This design was run with a modified .lib file in place of the original IHP SG13G2 PDK's. Gate delays, capacitances and power were changed (see the excerpt below), so these are not the results of the original IHP SG13G2. The PDK's .lef, .gds and wire RC files are unchanged.

File: config.mk
export PLATFORM = ihp-sg13g2
export DESIGN_NAME = mem_port_sched
export DESIGN_NICKNAME = d
export VERILOG_FILES = /design/src/rtl/central_pkg.sv /design/src/rtl/starve_counter.sv /design/src/rtl/mem_port_sched.sv
export SDC_FILE = /design/constraint.sdc
export NUM_CORES = 1
export LEC_CHECK = 0
export ABC_AREA = 1
export BUFFER_PORTS_ARGS = -buffer_cell sg13g2_buf_2
export CORE_ASPECT_RATIO = 0.8
export CORE_MARGIN = 22
export CORE_UTILIZATION = 49
export DETAILED_ROUTE_END_ITERATION = 10
export GPL_ROUTABILITY_DRIVEN = 1
export LIB_FILES = /design/modified/sg13g2_stdcell_typ_1p20V_25C.lib
export PLACE_DENSITY = 0.95
export SYNTH_ARGS = -nofsm -noshare
export SYNTH_HDL_FRONTEND = slang
export SYNTH_SLANG_ARGS = --single-unit
File: constraint.sdc
create_clock -name clk -period 2.1 [get_ports clk]
set_clock_uncertainty 0.15 [all_clocks]
set_input_delay 0 -clock clk [delete_from_list [all_inputs] [get_ports clk]]
set_output_delay 0 -clock clk [all_outputs]
set_load 0.05 [all_outputs]
File: src/rtl/central_pkg.sv
// rtl/central_pkg.sv - shared size constants and scheduler state type for central
package central_pkg;

  localparam int I_S = 12;  // memory word width
  localparam int D_S = 8;   // core data width
  localparam int O_S = 4;   // opcode width
  localparam int A_S = 5;   // memory address width
  localparam int P_S = 16;  // program region words
  localparam int STARVE_DEF = 4;

  typedef enum logic [2:0] {
    S_IDLE,
    S_LOAD,
    S_START,
    S_RUN,
    S_HALT
  } sched_state_t;

endpackage

File: src/rtl/starve_counter.sv
// rtl/starve_counter.sv - saturating count of denied host cycles with limit flag
module starve_counter #(
  parameter int LIMIT = 4
) (
  input  logic clk,
  input  logic rst,
  input  logic inc,
  input  logic clr,
  output logic at_limit
);

  localparam int W = $clog2(LIMIT + 1);

  logic [W-1:0] count;

  // Clear wins over increment; the count parks at LIMIT until the host is served.
  always_ff @(posedge clk) begin
    if (rst || clr) begin
      count <= '0;
    end else if (inc && (count != W'(LIMIT))) begin
      count <= count + 1'b1;
    end
  end

  assign at_limit = (count == W'(LIMIT));

endmodule

File: src/rtl/mem_port_sched.sv
// rtl/mem_port_sched.sv - program loader and core/host arbiter for the shared memory port
module mem_port_sched
  import central_pkg::*;
#(
  parameter int INSTR_SIZE   = I_S,
  parameter int DATA_SIZE    = D_S,
  parameter int ADDR_SIZE    = A_S,
  parameter int PROGRAM_SIZE = P_S,
  parameter int STARVE_LIMIT = STARVE_DEF
) (
  input  logic                  clk,
  input  logic                  rst,
  input  logic                  host_load,
  input  logic                  host_wr_valid,
  output logic                  host_wr_ready,
  input  logic [INSTR_SIZE-1:0] host_wr_data,
  input  logic                  host_rd_req,
  input  logic [ADDR_SIZE-1:0]  host_rd_addr,
  output logic                  host_rd_gnt,
  output logic                  host_rd_valid,
  output logic [INSTR_SIZE-1:0] host_rd_data,
  input  logic                  core_req,
  input  logic                  core_we,
  input  logic [ADDR_SIZE-1:0]  core_addr,
  input  logic [DATA_SIZE-1:0]  core_wdata,
  output logic                  core_gnt,
  output logic [INSTR_SIZE-1:0] core_rdata,
  input  logic                  core_oob,
  output logic                  core_run,
  output logic                  pc_clear,
  output logic                  halted,
  output logic                  mem_en,
  output logic                  mem_we,
  output logic [ADDR_SIZE-1:0]  mem_addr,
  output logic [INSTR_SIZE-1:0] mem_wdata,
  input  logic [INSTR_SIZE-1:0] mem_rdata
);

  localparam logic [ADDR_SIZE-1:0] LAST_ADDR = ADDR_SIZE'(PROGRAM_SIZE - 1);

  sched_state_t         state;
  logic [ADDR_SIZE-1:0] load_cnt;
  logic                 core_rd_pend;
  logic                 starve_hit;
  logic                 starve_inc;

  starve_counter #(
    .LIMIT(STARVE_LIMIT)
  ) u_starve (
    .clk     (clk),
    .rst     (rst),
    .inc     (starve_inc),
    .clr     (host_rd_gnt),
    .at_limit(starve_hit)
  );

  assign starve_inc = (state == S_RUN) && host_rd_req && !host_rd_gnt;

  // Port arbitration: host wins in RUN only when the core is quiet or the host has starved.
  always_comb begin
    core_gnt    = 1'b0;
    host_rd_gnt = 1'b0;
    if (!rst) begin
      case (state)
        S_IDLE, S_HALT: host_rd_gnt = host_rd_req;
        S_RUN: begin
          host_rd_gnt = host_rd_req && (!core_req || starve_hit);
          core_gnt    = core_req && !host_rd_gnt;
        end
        default: ;
      endcase
    end
  end

  // Memory port mux: load stream, then host read, then core access.
  always_comb begin
    mem_en    = 1'b0;
    mem_we    = 1'b0;
    mem_addr  = '0;
    mem_wdata = '0;
    if (!rst && (state == S_LOAD) && host_wr_valid) begin
      mem_en    = 1'b1;
      mem_we    = 1'b1;
      mem_addr  = load_cnt;
      mem_wdata = host_wr_data;
    end else if (host_rd_gnt) begin
      mem_en   = 1'b1;
      mem_addr = host_rd_addr;
    end else if (core_gnt) begin
      mem_en   = 1'b1;
      mem_we   = core_we;
      mem_addr = core_addr;
      if (core_we) begin
        mem_wdata = {{(INSTR_SIZE - DATA_SIZE){1'b0}}, core_wdata};
      end
    end
  end

  // Sequencer: state plus the registered status outputs that follow it.
  always_ff @(posedge clk) begin
    if (rst) begin
      state         <= S_IDLE;
      load_cnt      <= '0;
      host_wr_ready <= 1'b0;
      pc_clear      <= 1'b0;
      core_run      <= 1'b0;
      halted        <= 1'b0;
    end else begin
      case (state)
        S_IDLE: begin
          if (host_load) begin
            state         <= S_LOAD;
            load_cnt      <= '0;
            host_wr_ready <= 1'b1;
          end
        end
        S_LOAD: begin
          if (host_wr_valid) begin
            load_cnt <= load_cnt + 1'b1;
            if (load_cnt == LAST_ADDR) begin
              state         <= S_START;
              host_wr_ready <= 1'b0;
              pc_clear      <= 1'b1;
            end
          end
        end
        S_START: begin
          state    <= S_RUN;
          pc_clear <= 1'b0;
          core_run <= 1'b1;
        end
        S_RUN: begin
          if (core_oob) begin
            state    <= S_HALT;
            core_run <= 1'b0;
            halted   <= 1'b1;
          end
        end
        S_HALT: begin
          if (host_load) begin
            state         <= S_LOAD;
            load_cnt      <= '0;
            halted        <= 1'b0;
            host_wr_ready <= 1'b1;
          end
        end
        default: state <= S_IDLE;
      endcase
    end
  end

  // Remember which requester owns the read data arriving next cycle.
  always_ff @(posedge clk) begin
    if (rst) begin
      host_rd_valid <= 1'b0;
      core_rd_pend  <= 1'b0;
    end else begin
      host_rd_valid <= host_rd_gnt;
      core_rd_pend  <= core_gnt && !core_we;
    end
  end

  assign host_rd_data = host_rd_valid ? mem_rdata : '0;
  assign core_rdata   = core_rd_pend ? mem_rdata : '0;

endmodule

File: ihp-sg13g2_excerpts/config.mk
# Some lines of ihp-sg13g2/config.mk
# A value set with ?= is a default, which the design's own settings replace.
export DONT_USE_CELLS += \
sg13g2_lgcp_1 \
sg13g2_sighold \
sg13g2_slgcp_1 \
sg13g2_dfrbp_2
export IO_PLACER_V ?= Metal2
export IO_PLACER_H ?= Metal3
export CORE_MARGIN ?= 17.5
export PLACE_DENSITY ?= 0.65
export MIN_ROUTING_LAYER    ?= Metal2
export MAX_ROUTING_LAYER    ?= Metal5
File: ihp-sg13g2_excerpts/tech.lef
# Some lines of ihp-sg13g2/lef/sg13g2_tech.lef
LAYER Metal1
  TYPE ROUTING ;
  DIRECTION HORIZONTAL ;
  PITCH 0.42 ;
  WIDTH 0.16 ;
END Metal1
LAYER Metal2
  TYPE ROUTING ;
  DIRECTION VERTICAL ;
  PITCH 0.48 ;
  WIDTH 0.20 ;
END Metal2
LAYER Metal3
  TYPE ROUTING ;
  DIRECTION HORIZONTAL ;
  PITCH 0.42 ;
  WIDTH 0.20 ;
END Metal3
LAYER Metal4
  TYPE ROUTING ;
  DIRECTION VERTICAL ;
  PITCH 0.48 ;
  WIDTH 0.20 ;
END Metal4
LAYER Metal5
  TYPE ROUTING ;
  DIRECTION HORIZONTAL ;
  PITCH 0.42 ;
  WIDTH 0.20 ;
END Metal5
# Some lines of ihp-sg13g2/lef/sg13g2_stdcell.lef
SITE CoreSite
  CLASS CORE ;
  SIZE 0.48 BY 3.78 ;
END CoreSite
File: ihp-sg13g2_excerpts/setRC.tcl
# Some lines of ihp-sg13g2/setRC.tcl
# kohm/um and pF/um, for estimates until the routed wires are extracted.
set_layer_rc -layer Metal2 -resistance 2.53519E-03 -capacitance 1.69121E-04
set_layer_rc -layer Metal3 -resistance 1.54329E-03 -capacitance 1.82832E-04
set_layer_rc -layer Metal4 -resistance 6.31424E-04 -capacitance 1.66454E-04
set_layer_rc -layer Metal5 -resistance 6.84051E-04 -capacitance 8.57431E-05
set_wire_rc -signal -resistance 2.07259E-03 -capacitance 1.73072E-04
set_wire_rc -clock -resistance 2.48603E-03 -capacitance 1.44812E-04
File: ihp-sg13g2_excerpts/modified/cells.lib
/* modified .lib (not the original values) */
/* An excerpt, not the whole library; the values are the modified ones that the flow read. It holds,
   for a selection of cell families, the type with the most total area after synthesis (run 1). Some
   cells of the worst setup path after synthesis (run 1) are included. Delay tables are given for
   some arcs of that path, cut to the rows and columns near its slews and loads. Further tables are
   examples, with their first few index points only. Everything else is left out. */
/* /design/modified/sg13g2_stdcell_typ_1p20V_25C.lib (modified) */
library (sg13g2_stdcell_typ_1p20V_25C) {
  delay_model : table_lookup;
  capacitive_load_unit (1,pf);
  leakage_power_unit : "1pW";
  time_unit : "1ns";
  voltage_unit : "1V";
  nom_voltage : 1.2;
  power_lut_template (POWER_7x7ds1) {
    variable_1 : input_transition_time;
    variable_2 : total_output_net_capacitance;
  }
  lu_table_template (TIMING_DELAY_7x7ds1) {
    variable_1 : input_net_transition;
    variable_2 : total_output_net_capacitance;
  }
  power_lut_template (passive_POWER_7x1ds1) {
    variable_1 : input_transition_time;
  }
  cell (sg13g2_a21oi_1) {
    area : 9.072;
    cell_leakage_power : 65.2519;
    pin (Y) {
      direction : "output";
      function : "!((A1*A2)+B1)";
      timing () {
        related_pin : "A1";
        timing_sense : negative_unate;
        timing_type : combinational;
        cell_rise (TIMING_DELAY_7x7ds1) {
          index_1 ("0.0186, 0.0966");
          index_2 ("0.001, 0.0234, 0.039");
          values ( \
            "0.0450338, 0.171555, 0.257987", \
            "0.0697419, 0.202716, 0.289554" \
          );
        }
      }
    }
    pin (A1) {
      direction : "input";
      capacitance : 0.00313448;
    }
    pin (A2) {
      direction : "input";
      capacitance : 0.00317147;
    }
    pin (B1) {
      direction : "input";
      capacitance : 0.00299342;
    }
  }
  cell (sg13g2_buf_8) {
    area : 23.5872;
    cell_leakage_power : 727.325;
    pin (X) {
      direction : "output";
      function : "A";
      timing () {
        related_pin : "A";
        timing_sense : positive_unate;
        timing_type : combinational;
        cell_rise (TIMING_DELAY_7x7ds1) {
          index_1 ("0.0186, 0.0966, 0.174");
          index_2 ("0.001, 0.1872");
          values ( \
            "0.0553117, 0.127424", \
            "0.0927417, 0.166018", \
            "0.117093, 0.192313" \
          );
        }
      }
    }
    pin (A) {
      direction : "input";
      capacitance : 0.00942236;
    }
  }
  cell (sg13g2_dfrbpq_1) {
    area : 48.9888;
    cell_leakage_power : 270.573;
    pin (Q) {
      direction : "output";
      function : "IQ";
      timing () {
        related_pin : "CLK";
        timing_sense : non_unate;
        timing_type : rising_edge;
        cell_fall (TIMING_DELAY_7x7ds1) {
          index_1 ("0.0186, 0.0966");
          index_2 ("0.001, 0.0234, 0.039");
          values ( \
            "0.236056, 0.319951, 0.372908", \
            "0.293598, 0.377685, 0.430853" \
          );
        }
      }
    }
    pin (CLK) {
      direction : "input";
      capacitance : 0.00265889;
      internal_power () {
        rise_power (passive_POWER_7x1ds1) {
          index_1 ("0.0186, 0.0966, 0.174");
          values ( \
            "0.00673855, 0.0065029, 0.00651901" \
          );
        }
      }
    }
    pin (D) {
      direction : "input";
      capacitance : 0.00136284;
    }
    pin (RESET_B) {
      direction : "input";
      capacitance : 0.00488319;
    }
    ff (IQ,IQN) {
      clear : "RESET_B'";
      clocked_on : "CLK";
      next_state : "D";
    }
  }
  cell (sg13g2_inv_1) {
    area : 5.4432;
    cell_leakage_power : 37.8019;
    pin (Y) {
      direction : "output";
      function : "!(A)";
      internal_power () {
        related_pin : "A";
        rise_power (POWER_7x7ds1) {
          index_1 ("0.0186, 0.0966");
          index_2 ("0.001, 0.0234, 0.039");
          values ( \
            "0.00104768, 0.00134725, 0.00134313", \
            "0.00104736, 0.00118049, 0.00123338" \
          );
        }
      }
    }
    pin (A) {
      direction : "input";
      capacitance : 0.00275275;
    }
  }
  cell (sg13g2_inv_8) {
    area : 18.144;
    pin (Y) {
      direction : "output";
      function : "!(A)";
      timing () {
        related_pin : "A";
        timing_sense : negative_unate;
        timing_type : combinational;
        cell_rise (TIMING_DELAY_7x7ds1) {
          index_1 ("0.0186, 0.0966, 0.174, 0.3294");
          index_2 ("0.001, 0.1872, 0.312");
          values ( \
            "0.0228644, 0.118479, 0.179312", \
            "0.0420694, 0.177821, 0.241115", \
            "0.0512446, 0.224928, 0.295574", \
            "0.061781, 0.297375, 0.386407" \
          );
        }
      }
    }
    pin (A) {
      direction : "input";
      capacitance : 0.0215527;
    }
  }
  cell (sg13g2_nand2_1) {
    area : 7.2576;
    cell_leakage_power : 73.9335;
    pin (Y) {
      direction : "output";
      function : "!(A*B)";
      timing () {
        related_pin : "A";
        timing_sense : negative_unate;
        timing_type : combinational;
        cell_rise (TIMING_DELAY_7x7ds1) {
          index_1 ("0.0186, 0.0966");
          index_2 ("0.001, 0.0234, 0.039");
          values ( \
            "0.0218093, 0.0833859, 0.124892", \
            "0.0419574, 0.124332, 0.167319" \
          );
        }
        cell_fall (TIMING_DELAY_7x7ds1) {
          index_1 ("0.0186, 0.0966, 0.174, 0.3294, 0.6408");
          index_2 ("0.001, 0.0234");
          values ( \
            "0.0289433, 0.119176", \
            "0.050814, 0.158975", \
            "0.0631418, 0.19315", \
            "0.0800006, 0.246869", \
            "0.103908, 0.326136" \
          );
        }
      }
      internal_power () {
        related_pin : "B";
        rise_power (POWER_7x7ds1) {
          index_1 ("0.0186, 0.0966, 0.174");
          index_2 ("0.001, 0.0234, 0.039");
          values ( \
            "0.0010358, 0.00111414, 0.00110104", \
            "0.000954796, 0.00104186, 0.00104462", \
            "0.00101657, 0.00100911, 0.00102882" \
          );
        }
      }
    }
    pin (A) {
      direction : "input";
      capacitance : 0.00282821;
    }
    pin (B) {
      direction : "input";
      capacitance : 0.00291856;
    }
  }
  cell (sg13g2_nand2b_1) {
    area : 9.072;
    pin (Y) {
      direction : "output";
      function : "!(!A_N*B)";
      timing () {
        related_pin : "B";
        timing_sense : negative_unate;
        timing_type : combinational;
        cell_rise (TIMING_DELAY_7x7ds1) {
          index_1 ("0.0186, 0.0966, 0.174");
          index_2 ("0.0234, 0.039, 0.0648, 0.108");
          values ( \
            "0.0868677, 0.128555, 0.197277, 0.312262", \
            "0.128475, 0.171198, 0.240157, 0.35515", \
            "0.16174, 0.20923, 0.280645, 0.395978" \
          );
        }
      }
    }
    pin (A_N) {
      direction : "input";
      capacitance : 0.00219734;
    }
    pin (B) {
      direction : "input";
      capacitance : 0.00296486;
    }
  }
  cell (sg13g2_nand3_1) {
    area : 9.072;
    pin (Y) {
      direction : "output";
      function : "!(A*B*C)";
      timing () {
        related_pin : "A";
        timing_sense : negative_unate;
        timing_type : combinational;
        cell_fall (TIMING_DELAY_7x7ds1) {
          index_1 ("0.0186, 0.0966");
          index_2 ("0.001, 0.0234, 0.039");
          values ( \
            "0.0421724, 0.173033, 0.262374", \
            "0.0666438, 0.208398, 0.298247" \
          );
        }
      }
      timing () {
        related_pin : "C";
        timing_sense : negative_unate;
        timing_type : combinational;
        cell_fall (TIMING_DELAY_7x7ds1) {
          index_1 ("0.0966, 0.174, 0.3294");
          index_2 ("0.001, 0.0234");
          values ( \
            "0.0795772, 0.214812", \
            "0.0958934, 0.240176", \
            "0.118319, 0.283612" \
          );
        }
      }
    }
    pin (A) {
      direction : "input";
      capacitance : 0.00282217;
    }
    pin (B) {
      direction : "input";
      capacitance : 0.0029493;
    }
    pin (C) {
      direction : "input";
      capacitance : 0.00291959;
    }
  }
  cell (sg13g2_nor3_2) {
    area : 16.3296;
    cell_leakage_power : 107.712;
    pin (Y) {
      direction : "output";
      function : "!(A+B+C)";
      timing () {
        related_pin : "A";
        timing_sense : negative_unate;
        timing_type : combinational;
        cell_rise (TIMING_DELAY_7x7ds1) {
          index_1 ("0.0186, 0.0966");
          index_2 ("0.001, 0.0468");
          values ( \
            "0.111713, 0.439221", \
            "0.151825, 0.482994" \
          );
        }
      }
    }
    pin (A) {
      direction : "input";
      capacitance : 0.00478054;
    }
    pin (B) {
      direction : "input";
      capacitance : 0.00477399;
    }
    pin (C) {
      direction : "input";
      capacitance : 0.00462464;
    }
  }
  cell (sg13g2_o21ai_1) {
    area : 9.072;
    cell_leakage_power : 122.841;
    pin (Y) {
      direction : "output";
      function : "!((A1+A2)*B1)";
      timing () {
        related_pin : "A1";
        timing_sense : negative_unate;
        timing_type : combinational;
        cell_rise (TIMING_DELAY_7x7ds1) {
          index_1 ("0.0186, 0.0966");
          index_2 ("0.001, 0.0234, 0.039");
          values ( \
            "0.0641678, 0.214682, 0.317745", \
            "0.0915344, 0.245791, 0.349125" \
          );
        }
      }
    }
    pin (A1) {
      direction : "input";
      capacitance : 0.00401214;
    }
    pin (A2) {
      direction : "input";
      capacitance : 0.00397531;
    }
    pin (B1) {
      direction : "input";
      capacitance : 0.00381946;
    }
  }
  cell (sg13g2_or2_2) {
    area : 10.8864;
    cell_leakage_power : 87.4219;
    pin (X) {
      direction : "output";
      function : "(A+B)";
      timing () {
        related_pin : "A";
        timing_sense : positive_unate;
        timing_type : combinational;
        cell_rise (TIMING_DELAY_7x7ds1) {
          index_1 ("0.0186, 0.0966, 0.174");
          index_2 ("0.001, 0.0468");
          values ( \
            "0.0672432, 0.139569", \
            "0.109203, 0.182305", \
            "0.137867, 0.213133" \
          );
        }
      }
    }
    pin (A) {
      direction : "input";
      capacitance : 0.00201399;
    }
    pin (B) {
      direction : "input";
      capacitance : 0.00187258;
    }
  }
  cell (sg13g2_tiehi) {
    area : 7.2576;
    cell_leakage_power : 30.775;
    pin (L_HI) {
      direction : "output";
      function : "1";
    }
  }
}
# results with the modified .lib
== Use of the excerpt's cells after synthesis (run 1) ==
{| class="wikitable"
|+ Cells by type
! library cell !! count !! total area (um2)
|-
| dfrbpq_1 || 17 || 832.8
|-
| nand2_1 || 87 || 631.4
|-
| inv_1 || 50 || 272.2
|-
| nand3_1 || 25 || 226.8
|-
| a21oi_1 || 16 || 145.2
|-
| nand2b_1 || 8 || 72.6
|-
| o21ai_1 || 5 || 45.4
|-
| buf_8 || 1 || 23.6
|-
| inv_8 || 1 || 18.1
|-
| nor3_2 || 1 || 16.3
|-
| or2_2 || 1 || 10.9
|-
| tiehi || 1 || 7.3
|-
| types not in the excerpt (12) || 21 || 197.8
|-
| all cells || 234 || 2,500.2
|}

== Slew, load and delay along the worst setup path after synthesis (run 1) ==
Ideal clock, no wire load.

* Kind: reg2out
* Launch clock arrival: 0.0000 ns

{| class="wikitable"
|+ Arcs
! library cell !! timing arc !! edge in and out !! input transition (ns) !! fanout !! load (pF) !! cell delay (ns)
|-
| dfrbpq_1 || CLK to Q || rise to fall || 0.0000 || 3 || 0.0271 || 0.3187
|-
| inv_8 || A to Y || fall to rise || 0.1372 || 5 || 0.0159 || 0.0594
|-
| nand3_1 || A to Y || rise to fall || 0.0490 || 2 || 0.0072 || 0.0890
|-
| inv_1 || A to Y || fall to rise || 0.0917 || 6 || 0.0176 || 0.1433
|-
| nand3_1 || C to Y || rise to fall || 0.1239 || 2 || 0.0056 || 0.1136
|-
| nand2_1 || A to Y || fall to rise || 0.0741 || 1 || 0.0029 || 0.0425
|-
| nand2_1 || A to Y || rise to fall || 0.0323 || 3 || 0.0082 || 0.0628
|-
| inv_1 || A to Y || fall to rise || 0.0621 || 6 || 0.0644 || 0.3123
|-
| nand2_1 || A to Y || rise to fall || 0.3724 || 1 || 0.0028 || 0.0977
|-
| nand2b_1 || B to Y || fall to rise || 0.0784 || 1 || 0.0500 || 0.1906
|}

* Arrival: 1.4299 ns
* Required time: 1.9500 ns
* Slack: 0.5201 ns

# results with the modified .lib
==> results of run 1 <==
## layout by cell type (no fill, tap or decap), drive strengths merged
cell,n
nand3b,1
nand3,25
dlygate4sd3,6
a21o,1
nor2b,1
nand2,91
tiehi,17
nor2,3
dfrbpq,17
nor3,1
buf,115
a21oi,16
nand2b,8
inv,59
nand4,2
o21ai,5
or2,2
## layout make-up
type                            instances  area share (%)
Sequential cell                        17            22.2
Timing Repair Buffer                  116            28.9
Tie cell                               17            3.30
Inverter                               56            8.87
Multi-Input combinational cell        156            34.3
Clock inverter                          3           0.436
Clock buffer                            5            1.94
## sequential cells by signal, summed over array words and instances (netlist names)
name	flops
pc_clear	1
load_cnt	5
u_starve.count	3
host_wr_ready	1
core_run	1
host_rd_valid	1
state	3
halted	1
core_rd_pend	1
## worst reg2reg max path: stages (launching register included)
cell	delay [ns]
dfrbpq_1	0.39
nand3_1	0.15
inv_1	0.21
nand2_1	0.11
a21oi_1	0.09
dlygate4sd3_1	0.36
## path summary, 6_finish.rpt
path	startpoint	to	slack, ns	cells after the start
worst max-delay path	state[1]$_SDFFE_PP0P_	mem_wdata[2]	0.21	8
worst min-delay path	core_req	u_starve.count[2]$_SDFFE_PP0P_	0.06	5
worst max register to register	state[1]$_SDFFE_PP0P_	halted$_SDFFE_PP0P_	0.46	5
worst min register to register	pc_clear$_SDFFE_PP0P_	pc_clear$_SDFFE_PP0P_	0.28	2
## through the flow
stage / utilization, % / setup WS (ns) / instances / hold WS [ns] / power (µW)
global route: 77.7 / 0.0193 / 370 / 0.114 / 683
detailed placement: 73.3 / 0.394 / 354 / 0.0373 / 483
floorplan: - / 0.520 / 250 / -0.0196 / 409
CTS: 77.2 / 0.177 / 368 / 0.0358 / 639
finish: 77.7 / 0.206 / 370 / 0.0615 / 646
global placement: 73.3 / 0.481 / 354 / 0.0333 / 479
## where the power goes
| group | total, µW | internal, µW | switching, µW |
|---|---|---|---|
| clock | 150 | 72.0 | 78.5 |
| combinational | 207 | 57.3 | 150 |
| sequential | 288 | 278 | 9.50 |
## routing by layer
layer	up-vias	global-route usage (%)
Metal5	-	0
Metal2	781	22.5
Metal1	976	-
Metal4	0	0.150
Metal3	62	11.7
## cell families after synthesis
logic type | after synthesis | share of synthesized area (%)
DFF | 17 | 33.3
AOI/OAI and AO/OA | 22 | 8.13
and+or+nand+nor | 134 | 43.2
other | 1 | 0.290
buffers and inverters | 60 | 15.1
## what timing repair did
action                                  4_1_cts  5_1_grt
hold endpoints to repair                     11        0
hold buffers                                  6        0
setup buffers                                 0        2
endpoints found under the setup margin        0        9
gates resized for setup                       0        1
==> results.cfg, run 1 <==
[outcome]
status = complete, no violations

[clock_network]
cts-root-buf = buf_4
cts_tree = done
cts_buffers = 5
clockBufferDepth = 2
clk_pin_slew_ns = 0.04
clk_latency_ns = 0.19
h-tree-depth = 2
clock_sinks = 17

[routing]
wl_metal4_um = 304
firstDrtPassIters = 4
viasPerCell = 4.92
wl_metal2_mm = 4.28
final_antenna_net_count = 0
highest_layer = Metal4
drc_errors = 0
wl_per_cell_um = 21.3
routed_wl_mm = 7.88
metal3RoutedLength_mm = 3.29
drt_iter0_markers = 120
vias = 1819

[grt]
grt_pass1_vias = 1738
grt-ovfl-total = 0
grt_pass1_wl_mm = 11.8
grt_max_degree = 9
antenna_found_initial = 0
grtUsageTotal_pct = 8.14

[worst_setup_path]
cp_top_family = simple AND/OR/NAND/NOR gates
path_class = reg2out
critPathMaxStageDelay_ns = 0.39
cp_max_fo = 8
critical_path_required_ns = 1.95
worstPathArrival_ns = 1.74
worst-path-buf-inv = 3
worstPathCellList = nand3_1 -> nor3_2 -> nand2_1 -> inv_2 -> buf_1 -> nand3_1 -> nand2_1 -> buf_2
cp-start-kind = flop
end_kind = output port
cp_slowest_cell = dfrbpq_1

[sta]
worstMarginPinSlew_ns = 0.324
fmax_mhz = 528
maxSlewHeadroom_pct = 87.1
period_share_pct = 90.2
drv_fanout = 0
setup_violations = 0
grt_setup_unrepaired = no
period_minus_slack_ns = 1.89
setup_tns_ns = 0
hold_violations = 0
slew_violations = 0

[logic_synthesis]
post-synth-top-count-cell = nand2_1
synth_flop_cell = dfrbpq_1
netlist.area_leader.share_pct = 33.3
synthCells = 234
netlist_area_um2 = 2500
yosysWarnings = 1
syn_area_per_cell_um2 = 10.7
seq_area_frac_synth_pct = 33.3
ys_top_cells_by_area = dfrbpq_1 33%, nand2_1 25%, inv_1 11%, nand3_1 9.1%, a21oi_1 5.8%
synth_top_area_cell = dfrbpq_1
netlist_top_cells_count = 87 x nand2_1, 50 x inv_1, 25 x nand3_1
ys_types = 24
synth_seq_cells = 17

[cells_and_area]
register_area_um2 = 833
n_fill_cell = 242
syn_to_final_growth_pct = 49.7
final_nets = 419
antenna_cells = 0
fin_area_um2 = 3740
multi_input_area_um2 = 1280
drive_above_1_share_pct = 32.2

[placed_design]
numPortBuffers = 99
gp_congestion = 0.609
place_area_um2 = 3530
hpwl_mm = 6.58

[floorplanning]
core_um2 = 4820
io_pins = 100
initial_core_util_pct = 51.9
num_rows = 16
die_x_um = 124
chipHeight_um = 108
die-area_um2 = 13400
taps = 0

[worst_hold_path]
hp-class = in2reg

[run]
maxCapViolCount = 0

[power_and_ir_drop]
p_per_area_nw_per_um2 = 172
peakVddDrop_mv = 3.25
p_leak_uw = 0.0643
(Power assumes the default switching activity.)
==> inputs of run 2 (changes only) <==
CORE_UTILIZATION = 45   (was 49)
PLACE_DENSITY = 0.89   (was 0.95)
clock period = 1.9 ns   (was 2.1 ns; I/O delays follow)
# results with the modified .lib
==> run 2 against run 1 <==
Critical path depth increased by 1. Largest power group unchanged. Combinational power increased by 13%. Critical endpoint is now mem_addr[2]. Global-route usage decreased by 0.60 points. Via count increased by 1.7%. Sequential share of layout area decreased by 0.18 points. Highest routed layer unchanged. Count of clock-buffer cells in the layout unchanged. Non-clock buffer count increased by 4. Critical path type unchanged. First-iteration DRC count increased by 0.83%. Cell count increased by 1.1%. Hold slack improved by 0.024 ns. Clock power increased by 14%. Sequential cell count unchanged.
==> results.cfg, run 2 (same netlist as run 1, synthesis figures left out) <==
[clock_network]
cts_tree = done
h-tree-depth = 2
clk_latency_ns = 0.19
clock_sinks = 17
cts-root-buf = buf_4
clockBufferDepth = 2
cts_resized = 0
clk_pin_slew_ns = 0.04
cts_buffers = 5

[placed_design]
gp_congestion = 0.587
hpwl_mm = 6.68
numPortBuffers = 99
pre_cts_ws_ns = 0.226

[sta]
period_minus_slack_ns = 1.81
drv_fanout = 0
maxSlewHeadroom_pct = 91.6
slew_violations = 0
worstMarginPinSlew_ns = 0.210
fin_ws_ns = 0.0885
period_share_pct = 95.3
setup_violations = 0
fmax_mhz = 552
hold_violations = 0

[worst_setup_path]
worst-path-buf-inv = 3
cp_max_fo = 6
worstPathArrival_ns = 1.66
worstPathCellList = nand3_1 -> inv_1 -> nand3_1 -> nand2_1 -> nand2_1 -> inv_1 -> nand2_1 -> nand2b_1 -> buf_2
critPathMaxStageDelay_ns = 0.39
critical_path_required_ns = 1.75
cp_slowest_cell = dfrbpq_1
cp_top_family = simple AND/OR/NAND/NOR gates
cpMostUsedCell = nand2_1
path_class = reg2out
cp-start-kind = flop
end_kind = output port

[routing]
viasPerCell = 4.95
wl_metal2_mm = 4.64
wl_metal4_um = 275
final_antenna_net_count = 0
wl_per_cell_um = 21.7
vias = 1850
metal3RoutedLength_mm = 3.20
drc_errors = 0
drt_iter0_markers = 121
routed_wl_mm = 8.12
firstDrtPassIters = 4

[power_and_ir_drop]
swShare_pct = 37.4
p_per_area_nw_per_um2 = 191
p_int_uw = 452
p_sw_uw = 270
peakVddDrop_mv = 1.74
p_comb_share_pct = 32.2
p_leak_uw = 0.0805
seq_power_share_pct = 44.1
pwr-share-clk_pct = 23.7

[cells_and_area]
largest_reg_flops = 5
final_common_cell = buf_2
regMostFlops = load_cnt
drive_above_1_share_pct = 32.1
final_cell_mix = 101 x buf_2, 87 x nand2_1, 53 x inv_1, 25 x nand3_1
n_fill_cell = 287
final_core_util_pct = 70.7
syn_to_final_growth_pct = 50.9
reg_top3 = load_cnt (5), state (3), u_starve.count (3)
antenna_cells = 0
final_nets = 423

[grt]
grtUsageTotal_pct = 7.54
grt_max_degree = 8
grt_pass1_vias = 1685
grt_pass1_wl_mm = 11.7
antenna_found_initial = 0
grt-ovfl-total = 0

[floorplanning]
initial_core_util_pct = 46.9
io_pins = 100
num_rows = 17
chipHeight_um = 111
die-area_um2 = 14100
taps = 0
die_x_um = 127
core_um2 = 5340

[worst_hold_path]
hp-class = in2reg

[run]
maxCapViolCount = 0

[outcome]
status = complete, no violations
run 2: cell count changes in the layout (fill, tap and decap cells not counted):
cell   previous run  this run
inv_2             5         4
inv_1            52        53
buf_2            99       101
buf_1            10        12
run 2: path summary, 6_finish.rpt:
check / to / slack [ns] / from / cells after the start
max: mem_addr[2] / 0.09 / state[1]$_SDFFE_PP0P_ / 9
min: core_rd_pend$_SDFF_PP0_ / 0.09 / core_we / 5
max reg2reg: halted$_SDFFE_PP0P_ / 0.17 / state[1]$_SDFFE_PP0P_ / 6
min reg2reg: host_wr_ready$_SDFFE_PP0P_ / 0.27 / host_wr_ready$_SDFFE_PP0P_ / 2
run 2: power by group through the flow:
stage          Combinational (µW)  Sequential (µW)  Clock (µW)
2_1_floorplan                 123              329           0
3_3_place_gp                  208              320           0
3_5_place_dp                  215              321           0
4_1_cts                       223              318         172
5_1_grt                       251              320         186
6_report                      233              318         171
run 2: final cells by class:
cell class	count	area, µm²	share of cell area (%)
Clock inverter	3	16.3	0.433
Timing Repair Buffer	120	1120	29.6
Tie cell	17	123	3.27
Inverter	56	330	8.75
Clock buffer	5	72.6	1.92
Multi-Input combinational cell	156	1280	34.0
Sequential cell	17	833	22.1
run 2: timing repair:
item | in CTS | in global routing
setup endpoints to repair | 2 | 14
endpoints found under the hold margin | 12 | 0
setup buffers | 2 | 3
hold buffers | 6 | 0
pin swaps | 1 | 0
run 2: metrics by stage:
step / std cells / power, µW / hold slack [ns] / cell area (µm²) / setup TNS [ns]
after detailed placement: 355 / 536 / 0.0560 / 3540 / 0
after CTS: 371 / 713 / 0.0372 / 3740 / 0
after global placement: 355 / 529 / 0.0570 / 3540 / 0
after global routing: 374 / 757 / 0.102 / 3770 / -0.0356
final: 374 / 722 / 0.0852 / 3770 / 0
after floorplan: 250 / 453 / -0.0196 / 2620 / 0
run 2: per-layer routing:
metal | up-vias | global-route usage [%] | share of wire (%)
Metal1 | 976 | - | -
Metal2 | 817 | 20.7 | 57
Metal3 | 57 | 10.5 | 39
Metal4 | 0 | 0.199 | 3.4
Metal5 | - | 0 | 0
run 2: worst register-to-register path: cells and delay by family (launching register included):
family | cells | stage delay, ns
buffers and inverters | 3 | 0.65
DFF | 1 | 0.39
and+or+nand+nor | 2 | 0.28
AOI/OAI and AO/OA | 1 | 0.08
